<file path="src/rtl/uart_rx_byte.sv">
// 8N1 UART receiver: two-FF synchroniser, mid-bit sampling, one-byte
// valid/ready holding register with framing-error and overrun pulses.
module uart_rx_byte #(
    parameter int CLKS_PER_BIT = 27
) (
    input  logic       CLK,
    input  logic       RST,
    input  logic       RXD,
    output logic [7:0] DATA,
    output logic       DATA_VALID,
    input  logic       DATA_READY,
    output logic       FRAME_ERR,
    output logic       OVERRUN
);

    localparam int CW = (CLKS_PER_BIT > 4) ? $clog2(CLKS_PER_BIT) : 2;
    localparam logic [CW-1:0] HALF = CW'(CLKS_PER_BIT / 2);
    localparam logic [CW-1:0] LAST = CW'(CLKS_PER_BIT - 1);

    typedef enum logic [2:0] {
        ST_IDLE,
        ST_START,
        ST_DATA,
        ST_STOP,
        ST_BREAK
    } state_t;

    state_t        state, state_n;
    logic          rx_m, rx_s;
    logic [CW-1:0] cnt, cnt_n;
    logic [2:0]    idx, idx_n;
    logic [7:0]    shift, shift_n;
    logic          deliver, ferr;
    logic          accept;

    assign accept = DATA_VALID && DATA_READY;

    // Idle-high synchroniser so reset never looks like a start bit.
    always_ff @(posedge CLK or posedge RST) begin
        if (RST) begin
            rx_m <= 1'b1;
            rx_s <= 1'b1;
        end else begin
            rx_m <= RXD;
            rx_s <= rx_m;
        end
    end

    always_ff @(posedge CLK or posedge RST) begin
        if (RST) begin
            state <= ST_IDLE;
            cnt   <= '0;
            idx   <= '0;
            shift <= '0;
        end else begin
            state <= state_n;
            cnt   <= cnt_n;
            idx   <= idx_n;
            shift <= shift_n;
        end
    end

    always_comb begin
        state_n = state;
        cnt_n   = cnt;
        idx_n   = idx;
        shift_n = shift;
        deliver = 1'b0;
        ferr    = 1'b0;
        case (state)
            ST_IDLE: begin
                if (!rx_s) begin
                    state_n = ST_START;
                    cnt_n   = '0;
                end
            end
            ST_START: begin
                if (cnt != HALF) begin
                    cnt_n = cnt + 1'b1;
                end else if (!rx_s) begin
                    state_n = ST_DATA;
                    cnt_n   = '0;
                    idx_n   = '0;
                end else begin
                    state_n = ST_IDLE;
                end
            end
            ST_DATA: begin
                if (cnt != LAST) begin
                    cnt_n = cnt + 1'b1;
                end else begin
                    shift_n[idx] = rx_s;
                    cnt_n        = '0;
                    if (idx == 3'd7) state_n = ST_STOP;
                    else             idx_n   = idx + 1'b1;
                end
            end
            ST_STOP: begin
                // Leaving mid-stop-bit lets the next start edge be caught with no gap.
                if (cnt != LAST) begin
                    cnt_n = cnt + 1'b1;
                end else begin
                    cnt_n   = '0;
                    deliver = rx_s;
                    ferr    = !rx_s;
                    state_n = rx_s ? ST_IDLE : ST_BREAK;
                end
            end
            ST_BREAK: begin
                if (rx_s) state_n = ST_IDLE;
            end
            default: state_n = ST_IDLE;
        endcase
    end

    always_ff @(posedge CLK or posedge RST) begin
        if (RST) begin
            DATA       <= '0;
            DATA_VALID <= 1'b0;
            FRAME_ERR  <= 1'b0;
            OVERRUN    <= 1'b0;
        end else begin
            FRAME_ERR <= ferr;
            OVERRUN   <= 1'b0;
            if (deliver) begin
                // A byte accepted on this same edge frees the register for the new one.
                if (!DATA_VALID || DATA_READY) begin
                    DATA       <= shift;
                    DATA_VALID <= 1'b1;
                end else begin
                    OVERRUN <= 1'b1;
                end
            end else if (accept) begin
                DATA_VALID <= 1'b0;
            end
        end
    end

endmodule

</file>
<file path="config.mk">
export PLATFORM = ihp-sg13g2
export DESIGN_NAME = uart_rx_byte
export DESIGN_NICKNAME = d
export VERILOG_FILES = /design/src/rtl/uart_rx_byte.sv
export SDC_FILE = /design/constraint.sdc
export NUM_CORES = 1
export LEC_CHECK = 0
export BUFFER_PORTS_ARGS = -buffer_cell sg13g2_buf_2
export CORE_MARGIN = 20
export CORE_UTILIZATION = 45
export DETAILED_ROUTE_END_ITERATION = 10
export PLACE_DENSITY_LB_ADDON = 0.2
export SLEW_MARGIN = 20
export SYNTH_ARGS = -nofsm -noshare
export SYNTH_HDL_FRONTEND = slang
export SYNTH_SLANG_ARGS = --single-unit
export TNS_END_PERCENT = 5
</file>
<file path="constraint.sdc">
create_clock -name CLK -period 1.2 [get_ports CLK]
set_input_delay 0.18 -clock CLK [delete_from_list [all_inputs] [get_ports CLK]]
set_output_delay 0.18 -clock CLK [all_outputs]
set_load 0.005 [all_outputs]
</file>
==> metrics.md, run 1 <==
| Metric | Value |
|---|---|
| Status | `completed` |
| Synth top area cells | `dfrbpq_1 52%, mux2_1 11%, nand4_1 3.9%, nor2_1 3.6%, nor3_1 2.4%` |
| Routability Congestion | `0.4735` |
| Critical path peak fanout | `8` |
| GRT overflow | `0` |
| Synth unique cells | `33` |
| Setup violators final | `0` |
| Worst R2R Setup Slack | `0.07 ns` |
| Chip Height | `122.2 µm` |
| WP data arrival | `1.23 ns` |
| Number of buffers added on ports | `14` |
| First-pass GRT wire length | `8.200 mm` |
| Residual DRC count | `0` |
| CTS Buf Count | `9` |
| Die area | `14930 µm²` |
| Fraction of layout cells with a size suffix above 1 | `0.1800` |
| Crit end category | `flop` |
| Worst Path Class, Setup | `flop to flop` |
| Reg clk slew, reported paths | `0.04 ns` |
| Later-pin clock latency in the skew report | `0.22 ns` |
| Most frequent cell after synthesis | `dfrbpq_1` |
| Worst-case reg-to-reg path depth | `5` |
| Most used DFF post-synth | `dfrbpq_1` |
| Total global-route track usage | `0.05168` |
| Syn Area/Cell | `18.76 µm²` |
| Pre-antenna DRT Iters | `4` |
| # rows | `21` |
| CTS tree | `built` |
| RSZ-0062 raised after global routing | `no` |
| Vias in the first global route | `1355` |
| Post-route setup TNS | `0 ns` |
| Non-filler cells, final | `200` |
| H-tree depth | `3` |
| Post-CTS Setup Bufs | `0` |
| Largest net degree at the start of global routing | `9` |
| Fin crit period | `1.130 ns` |
| Hold_ws | `0.06422 ns` |
| ANT cells | `0` |
| Layout net count | `206` |
| Cell count after synthesis | `162` |
| Tap Count | `0` |
| Max Cap Violations | `0` |
| Hold Crit Depth | `2` |
| Fin util | `0.5140` |
| Synth Net Count | `166` |
| Post-cts sizing count | `0` |
| PnR Total Power | `2.872 mW` |
| Post-synthesis sequential area ratio | `0.5158` |
| Critical path required time | `1.30 ns` |
| Vias post-DR | `1332` |
| Antenna violations before repair | `0` |
| P&R area growth vs syn | `9.552%` |
| Initial drt markers | `120` |
| HP Class | `input port to flop` |
| Startpoint types | `flop` |
| Worst slew pin tran | `0.2277 ns` |
| Seq cells post-synth | `32` |
| Pwr per Cell Area | `862.5 nW/µm²` |
| Post-DRT Antenna Nets | `0` |
| Clk root buf | `buf_4` |
| Max Freq | `885.3 MHz` |
| Core area | `6477 µm²` |
| Final WL | `5.072 mm` |
| Die width | `122.2 µm` |
| CTS Sinks | `32` |
| Peak supply drop | `0.006679 V` |
| Area leader, netlist | `dfrbpq_1` |
| Pins over their fanout limit | `0` |
| Post-synth top cells | `32 x dfrbpq_1, 18 x mux2_1, 15 x nor2_1` |
| Dpl hpwl | `3.799 mm` |
| Initial Utilization | `0.4692` |
| Clock buffer depth | `2` |
| Fillcell total | `375` |
| Slew Limit Headroom | `0.9092` |
| Final Slew Violations | `0` |
| Via-per-instance ratio | `6.660` |
| Ports | `15` |
| Cell Area, Synth | `3039 µm²` |
| Warnings, synthesis | `1` |
| # hold bufs at CTS | `0` |
| Period utilization | `0.9413` |
| Inst Count DP | `191` |
| Final Hold Viols | `0` |
| Drt wl/cell | `25.36 µm` |
| Top-area cell type share of the netlist area | `0.5158` |
| Pleak | `210.5 nW` |
| Clk_skew | `0.007636 ns` |
==> state kept, by name (all words and copies together), names as in the netlist, 3 cells and up <==
signal and count:
state 3, DATA 8, idx 3, cnt 5, shift 8
==> where the power goes <==
| part | switching (mW) | internal, mW | total, mW |
|---|---|---|---|
| clock | 0.249 | 0.274 | 0.523 |
| sequential | 0.127 | 1.62 | 1.75 |
| combinational | 0.333 | 0.265 | 0.598 |
| total | 0.710 | 2.16 | 2.87 |
==> metrics by stage <==
step                cell area (µm²)  setup slack, ns
floorplan                      3039           0.1071
global placement               3190          0.09492
detailed placement             3190          0.07643
CTS                            3320          0.04753
global route                   3329         0.006512
finish                         3329          0.07046
==> path summary, 6_finish.rpt <==
| kind | start | endpoint |
|---|---|---|
| setup / recovery | cnt[2]$_DFFE_PP0P_ | DATA[3]$_DFFE_PP0P_ |
| hold / removal | RXD | rx_m$_DFF_PP1_ |
| setup reg to reg | cnt[2]$_DFFE_PP0P_ | DATA[3]$_DFFE_PP0P_ |
| hold reg to reg | rx_m$_DFF_PP1_ | rx_s$_DFF_PP1_ |
| max in group asynchronous | RST | shift[5]$_DFFE_PP0P_ |
| min in group asynchronous | RST | state[0]$_DFFE_PP0P_ |
==> metal layers <==
layer	routed length (µm)	global-route usage	vias up
Metal5	2	0	-
Metal2	2755	0.1368	596
Metal4	214	0	2
Metal3	2100	0.07723	54
Metal1	-	-	680
==> cells in the final DEF (no fill, tap or decap), types with 4 or more instances in the layout <==
cell type / n
a21oi_1: 6
a22oi_1: 4
buf_1: 19
buf_2: 16
buf_4: 11
dfrbpq_1: 31
inv_1: 9
mux2_1: 18
nand2_1: 7
nand3_1: 7
nand3b_1: 4
nand4_1: 11
nor2_1: 15
nor3_1: 8
o21ai_1: 6
or2_1: 4
==> worst max-delay path, cell delays in order, from the launching register on <==
cell      delay, ns
dfrbpq_2       0.22
nand2b_2       0.14
nor3_2         0.18
nand4_1        0.14
buf_2          0.17
mux2_1         0.16
==> cells by family after synthesis <==
group | count (synthesis) | synth area share
AOI/OAI and AO/OA | 22 | 0.07697
xor gates and xnor gates | 2 | 0.009553
buffers and inverters | 19 | 0.07165
DFF | 32 | 0.5158
muxes | 18 | 0.1075
and+or+nand+nor | 69 | 0.2185
==> area by class of cell <==
cell class,count,area [µm²],share of cell area
clock buffer,9,130.6,0.03924
timing repair buffer,37,312.1,0.09373
multi-input combinational,111,1254,0.3766
sequential,32,1569,0.4714
inverter,11,63.50,0.01907
(Power assumes the default switching activity.)
==> run 2: changes to the inputs <==
--- a/config.mk
+++ b/config.mk
@@ -9,7 +9,7 @@
 export CORE_MARGIN = 20
 export CORE_UTILIZATION = 45
 export DETAILED_ROUTE_END_ITERATION = 10
-export PLACE_DENSITY_LB_ADDON = 0.2
+export PLACE_DENSITY = 0.67
 export SLEW_MARGIN = 20
 export SYNTH_ARGS = -nofsm -noshare
 export SYNTH_HDL_FRONTEND = slang
==> run 2 against run 1 <==
Net effect: routed wire length is 1.0% lower; combinational power rose by 2%; global-route usage unchanged; sequential power about the same.
==> metrics.md, run 2 (synthesis gave the netlist of run 1 again) <==
| Metric | Value |
|---|---|
| Status | `completed` |
| ANT cells | `0 (unchanged)` |
| Biggest regs | `DATA: 8 flops, shift: 8 flops, cnt: 5 flops` |
| Startpoint types | `flop` |
| Inst Count DP | `187 (-2.1%)` |
| Dpl hpwl | `3.807 mm (+0.21%)` |
| Pwr per Cell Area | `864.6 nW/µm² (+0.24%)` |
| Clk root buf | `buf_4` |
| Final WL | `5.020 mm (-1.0%)` |
| Largest net degree at the start of global routing | `9 (unchanged)` |
| First-pass GRT wire length | `8.143 mm (-0.70%)` |
| Clock buffer depth | `2 (unchanged)` |
| Pleak | `213.8 nW (+1.6%)` |
| Vias post-DR | `1319 (-0.98%)` |
| Number of buffers added on ports | `14 (unchanged)` |
| WP data arrival | `1.22 ns (about the same)` |
| Post-DRT Antenna Nets | `0 (unchanged)` |
| Non-filler cells, final | `200 (unchanged)` |
| GRT busiest layer | `Metal2` |
| H-tree depth | `3 (unchanged)` |
| Reg clk slew, reported paths | `0.04 ns (about the same)` |
| Hold_ws | `0.08132 ns (+0.01710 ns)` |
| Fin crit period | `1.117 ns (-0.01205 ns)` |
| Clk_skew | `0.005373 ns (-0.002263 ns)` |
| Initial drt markers | `87 (-28%)` |
| Final Hold Viols | `0 (unchanged)` |
| Drt wl/cell | `25.10 µm (-1.0%)` |
| FF/Latch Area | `1573 µm² (+0.23%)` |
| Residual DRC count | `0 (unchanged)` |
| Via-per-instance ratio | `6.595 (-0.98%)` |
| Final Slew Violations | `0 (unchanged)` |
| Later-pin clock latency in the skew report | `0.22 ns (about the same)` |
| CTS Buf Count | `9 (unchanged)` |
| Antenna violations before repair | `0 (unchanged)` |
| Period utilization | `0.9312 (-0.01004)` |
| CTS tree | `built` |
| Total global-route track usage | `0.05168 (unchanged)` |
| Slew Limit Headroom | `0.9040 (-0.005248)` |
| Routability Congestion | `0.4999 (+5.6%)` |
| Initial Utilization | `0.4692 (unchanged)` |
| Metal4 usage | `0.001954 (+0.001954)` |
| Crit end category | `flop` |
| # rows | `21 (unchanged)` |
| Peak supply drop | `0.008626 V (+29%)` |
| Pins over their fanout limit | `0 (unchanged)` |
| Worst slew pin tran | `0.2408 ns (+0.01316 ns)` |
| Ports | `15 (unchanged)` |
| Die width | `122.2 µm (unchanged)` |
| Core area | `6477 µm² (unchanged)` |
| Die area | `14930 µm² (unchanged)` |
| Critical path peak fanout | `8 (unchanged)` |
| # hold bufs at CTS | `0 (unchanged)` |
| Fillcell total | `359 (-4.3%)` |
| Tap Count | `0 (unchanged)` |
| CTS Sinks | `32 (unchanged)` |
| Vias in the first global route | `1318 (-2.7%)` |
| HP Class | `input port to flop` |
| Critical path required time | `1.30 ns (about the same)` |
| Max Cap Violations | `0 (unchanged)` |
| Max Freq | `894.9 MHz (+1.1%)` |
| Fraction of layout cells with a size suffix above 1 | `0.1850 (+0.005000)` |
| Metal2 usage | `0.1365 (-0.0003257)` |
| Footprint of the multi-input gates | `1254 µm² (unchanged)` |
| Commonest non-fill, non-tap cell in the layout | `dfrbpq_1` |
| P&R area growth vs syn | `9.254%` |
| Setup violators final | `0 (unchanged)` |
| Pre-antenna DRT Iters | `4 (unchanged)` |
| Layout net count | `206 (unchanged)` |
| GR Util Metal3 | `0.07599 (-0.001238)` |
| GRT overflow | `0 (unchanged)` |
| Commonest cells after routing, fill and taps aside | `29 x dfrbpq_1, 20 x buf_1, 18 x mux2_1, 17 x buf_2, 15 x nor2_1` |
| Worst Path Class, Setup | `flop to flop` |
| Chip Height | `122.2 µm (unchanged)` |
[run 2: changes by cell type in the layout (fill, tap and decap cells not counted)]
cell,delta
buf_2,+1
dfrbpq_1,-2
buf_1,+1
dfrbpq_2,+2
buf_4,-2
[run 2: repair_timing]
item / 4_1_cts / 5_1_grt
gates resized for setup: 0 / 3
endpoints found under the hold margin: 0 / 0
setup endpoints to repair: 0 / 12
setup buffers: 0 / 4
[run 2: per-stage QoR]
step	power (mW)	util	TNS, ns	instance area [µm²]	setup WS (ns)
2_1_floorplan	2.266	-	0	3039	0.1071
3_3_place_gp	2.310	0.4868	0	3153	0.1220
3_5_place_dp	2.336	0.4868	0	3153	0.05551
4_1_cts	2.853	0.5070	0	3284	0.03822
5_1_grt	3.011	0.5126	-0.02077	3320	-0.01564
6_report	2.871	0.5126	0	3320	0.08251
[run 2: final timing paths]
kind	slack (ns)	end	from	cells past startpoint
worst max register to register	0.08	shift[0]$_DFFE_PP0P_	cnt[2]$_DFFE_PP0P_	5
worst min register to register	0.19	rx_s$_DFF_PP1_	rx_m$_DFF_PP1_	0
worst max-delay path	0.08	shift[0]$_DFFE_PP0P_	cnt[2]$_DFFE_PP0P_	5
max in group asynchronous	0.62	cnt[0]$_DFFE_PP0P_	RST	3
min in group asynchronous	0.27	rx_m$_DFF_PP1_	RST	2
worst min-delay path	0.08	rx_m$_DFF_PP1_	RXD	2
[run 2: metal layers]
layer,vias up,routed length (µm)
Metal4,0,277
Metal1,683,-
Metal3,55,2014
Metal5,-,0
Metal2,581,2728
[run 2: critical path, cell delays in order, from the launching register on]
cell and delay [ns]:
dfrbpq_1 0.19, nand2b_2 0.14, nor4_2 0.21, buf_2 0.17, nand4_1 0.14, mux2_1 0.15
[run 2: where the power goes]
group | total [mW] | internal, mW | switching (mW)
Clock | 0.512 | 0.273 | 0.238
Sequential | 1.75 | 1.63 | 0.122
Combinational | 0.609 | 0.270 | 0.339
Total | 2.87 | 2.17 | 0.699
[run 2: layout make-up]
class                      instances  share of cell area
clock buffer                       9             0.03934
inverter                          11             0.01913
multi-input combinational        111              0.3776
sequential                        32              0.4738
timing repair buffer              37             0.09016
==> run 3: changes to the inputs <==
--- a/config.mk
+++ b/config.mk
@@ -5,11 +5,12 @@
 export SDC_FILE = /design/constraint.sdc
 export NUM_CORES = 1
 export LEC_CHECK = 0
+export ABC_AREA = 1
 export BUFFER_PORTS_ARGS = -buffer_cell sg13g2_buf_2
 export CORE_MARGIN = 20
 export CORE_UTILIZATION = 45
 export DETAILED_ROUTE_END_ITERATION = 10
-export PLACE_DENSITY = 0.67
+export PLACE_DENSITY = 0.68
 export SLEW_MARGIN = 20
 export SYNTH_ARGS = -nofsm -noshare
 export SYNTH_HDL_FRONTEND = slang
==> run 3 against run 2 <==
Net effect: routed wire length fell by 10%; worst hold slack worse by 0.0092 ns; sequential share of layout area is 0.97 points higher; clock skew fell by 0.0017 ns; utilization is 2.3 points higher; design area down 2.2%; synthesized cell count rose by 18%; first-iteration DRC count up 15%; count of clock-buffer cells in the layout unchanged; non-clock buffer count down 7; largest power group unchanged.
==> metrics.md, run 3 <==
| Metric | Value |
|---|---|
| Status | `completed` |
| Later-pin clock latency in the skew report | `0.21 ns (about the same)` |
| Post-synthesis mux area share | `0 (-0.1075)` |
| # rows | `20 (-4.8%)` |
| Post-synthesis sequential area ratio | `0.5353 (+0.01947)` |
| Metal4 usage | `0.002322 (+0.0003681)` |
| Clk root buf | `buf_4` |
| Routability Congestion | `0.4531 (-9.4%)` |
| First-pass GRT wire length | `7.653 mm (-6.0%)` |
| Synth Net Count | `195 (+17%)` |
| Largest net degree at the start of global routing | `9 (unchanged)` |
| Antenna violations before repair | `0 (unchanged)` |
| Fraction of layout cells with a size suffix above 1 | `0.1850 (about the same)` |
| Commonest cells after routing, fill and taps aside | `40 x nand2_1, 31 x dfrbpq_1, 25 x o21ai_1, 20 x inv_1, 17 x nor2_1` |
| Final Slew Violations | `0 (unchanged)` |
| Area leader, netlist | `dfrbpq_1` |
| Critical path peak fanout | `7 (-1)` |
| Post-route setup TNS | `0 ns (unchanged)` |
| Biggest regs | `DATA: 8 flops, shift: 8 flops, cnt: 5 flops` |
| Initial drt markers | `100 (+15%)` |
| Dpl hpwl | `3.511 mm (-7.8%)` |
| Post-synthesis compound-gate area fraction | `0.1004 (+0.02340)` |
| Slew Limit Headroom | `0.9034 (about the same)` |
| Xor-xnor portion of the synthesized cell area | `0.009913 (+0.0003605)` |
| Die area | `14560 µm² (-2.5%)` |
| Total global-route track usage | `0.04861 (-0.003069)` |
| RSZ-0062 raised after global routing | `no` |
| Peak supply drop | `0.005439 V (-37%)` |
| Tap Count | `0 (unchanged)` |
| P&R area growth vs syn | `10.84%` |
| Pins over their fanout limit | `0 (unchanged)` |
| Top-area cell type share of the netlist area | `0.5353 (+0.01947)` |
| Pre-antenna DRT Iters | `4 (unchanged)` |
| GR Util Metal3 | `0.07155 (-0.004436)` |
| Initial Utilization | `0.4832 (+0.01405)` |
| Max Cap Violations | `0 (unchanged)` |
| Cell count after synthesis | `191 (+18%)` |
| Max Freq | `926.7 MHz (+3.6%)` |
| Core area | `6060 µm² (-6.4%)` |
| Pleak | `188.1 nW (-12%)` |
| Synth top area cells | `dfrbpq_1 54%, nand2_1 9.9%, o21ai_1 7.7%, nand3_1 4.3%, nor2_1 4.2%` |
| Cell Area, Synth | `2928 µm² (-3.6%)` |
| Final Cell Area | `3246 µm² (-2.2%)` |
| Seq cells post-synth | `32 (unchanged)` |
| Post-DRT Antenna Nets | `0 (unchanged)` |
| Setup violators final | `0 (unchanged)` |
| Chip Height | `120.7 µm (-1.2%)` |
| Simple-gate share of the synthesized area | `0.2862 (+0.06773)` |
| H-tree depth | `3 (unchanged)` |
| Most frequent cell after synthesis | `nand2_1` |
| Startpoint types | `flop` |
| CTS Sinks | `32 (unchanged)` |
| Clk_skew | `0.003625 ns (-0.001748 ns)` |
| ANT cells | `0 (unchanged)` |
| Syn Area/Cell | `15.33 µm² (-18%)` |
| Number of buffers added on ports | `14 (unchanged)` |
| WP data arrival | `1.16 ns (-0.06 ns)` |
| Final Hold Viols | `0 (unchanged)` |
| Main combinational cell family by area after synthesis | `simple AND/OR/NAND/NOR gates` |
| Vias post-DR | `1333 (+1.1%)` |
| Die width | `120.7 µm (-1.2%)` |
| Via-per-instance ratio | `5.872 (-11%)` |
| Residual DRC count | `0 (unchanged)` |
| Layout net count | `233 (+13%)` |
| CTS tree | `built` |
| Most used DFF post-synth | `dfrbpq_1` |
| Final WL | `4.499 mm (-10%)` |
| GRT busiest layer | `Metal2` |
| GRT overflow | `0 (unchanged)` |
| Vias in the first global route | `1299 (-1.4%)` |
| Pwr per Cell Area | `813.9 nW/µm² (-5.9%)` |
| Period utilization | `0.8992 (-0.03202)` |
| Post-synth top cells | `40 x nand2_1, 32 x dfrbpq_1, 25 x o21ai_1` |
| Synth unique cells | `21 (-36%)` |
| Worst Path Class, Setup | `flop to flop` |
| Reg clk slew, reported paths | `0.04 ns (about the same)` |
| Metal2 usage | `0.1281 (-0.008413)` |
| HP Class | `input port to flop` |
| Drt wl/cell | `19.82 µm (-21%)` |
| Placed Area | `3081 µm² (-2.3%)` |
| PnR Total Power | `2.642 mW (-8.0%)` |
| CTS Buf Count | `9 (unchanged)` |
| # hold bufs at CTS | `0 (unchanged)` |
| Fin crit period | `1.079 ns (-0.03842 ns)` |
| Clock buffer depth | `2 (unchanged)` |
| Warnings, synthesis | `1 (unchanged)` |
| Commonest non-fill, non-tap cell in the layout | `nand2_1` |
| Critical path required time | `1.28 ns (-0.02 ns)` |
| Crit end category | `flop` |
| Ports | `15 (unchanged)` |
| Worst slew pin tran | `0.2422 ns (+0.001341 ns)` |
==> run 3: changes by cell type in the layout (fill, tap and decap cells not counted), sizes merged, moves of 4 or more <==
cell   before  now
a22oi       4    0
mux2       18    0
inv        11   24
nor2       15   21
nand4      11    3
buf        46   39
nand2       8   45
nand3       7   14
or2         4    0
o21ai       6   25
==> run 3: metrics by stage <==
stage	hold WS (ns)	setup slack, ns	cells	util
2_1_floorplan	0.1836	0.2322	191	-
3_3_place_gp	0.1873	0.1495	214	0.5084
3_5_place_dp	0.1885	0.09835	214	0.5084
4_1_cts	0.06208	0.08085	223	0.5299
5_1_grt	0.04848	0.01966	227	0.5356
6_report	0.07215	0.1209	227	0.5356
==> run 3: cells by family after synthesis <==
kind of cell / after synthesis
DFF: 32
and+or+nand+nor: 98
buffers and inverters: 27
xor gates and xnor gates: 2
AOI/OAI and AO/OA: 32
==> run 3: final timing paths <==
kind                                 startpoint                   end  cells past startpoint  slack (ns)
hold / removal                              RXD        rx_m$_DFF_PP1_                      2        0.07
hold reg to reg                  rx_m$_DFF_PP1_        rx_s$_DFF_PP1_                      0        0.20
setup / recovery           state[1]$_DFFE_PP0P_    idx[2]$_DFFE_PP0P_                      7        0.12
setup reg to reg           state[1]$_DFFE_PP0P_    idx[2]$_DFFE_PP0P_                      7        0.12
max in group asynchronous                   RST  shift[5]$_DFFE_PP0P_                      3        0.63
min in group asynchronous                   RST  shift[1]$_DFFE_PP0P_                      2        0.26
==> run 3: report_power, final <==
group	switching, mW	internal [mW]
Combinational	0.327	0.164
Clock	0.227	0.273
Sequential	0.0709	1.58
==> run 3: area by class of cell <==
| class | count | area [µm²] |
|---|---|---|
| Sequential cell | 32 | 1569 |
| Clock buffer | 9 | 130.6 |
| Fill cell | 361 | 2814 |
| Multi-Input combinational cell | 132 | 1161 |
| Timing Repair Buffer | 30 | 246.8 |
| Inverter | 24 | 137.9 |
==> run 3: critical path, cell delays in order, from the launching register on <==
cell	delay, ns
dfrbpq_1	0.21
nor2_1	0.20
nand2_2	0.17
nor2_1	0.11
nor2_2	0.08
nand2_2	0.06
nand2_1	0.06
o21ai_1	0.05
==> run 3: metal layers <==
metal | up-vias | wire length, µm
Metal1 | 724 | -
Metal4 | 0 | 162
Metal5 | - | 0
Metal3 | 27 | 1963
Metal2 | 582 | 2373
==> run 3: timing repair <==
action / CTS / global route
gates resized for setup: 0 / 2
hold endpoints to repair: 0 / 0
setup buffers: 0 / 4
endpoints found under the setup margin: 0 / 8
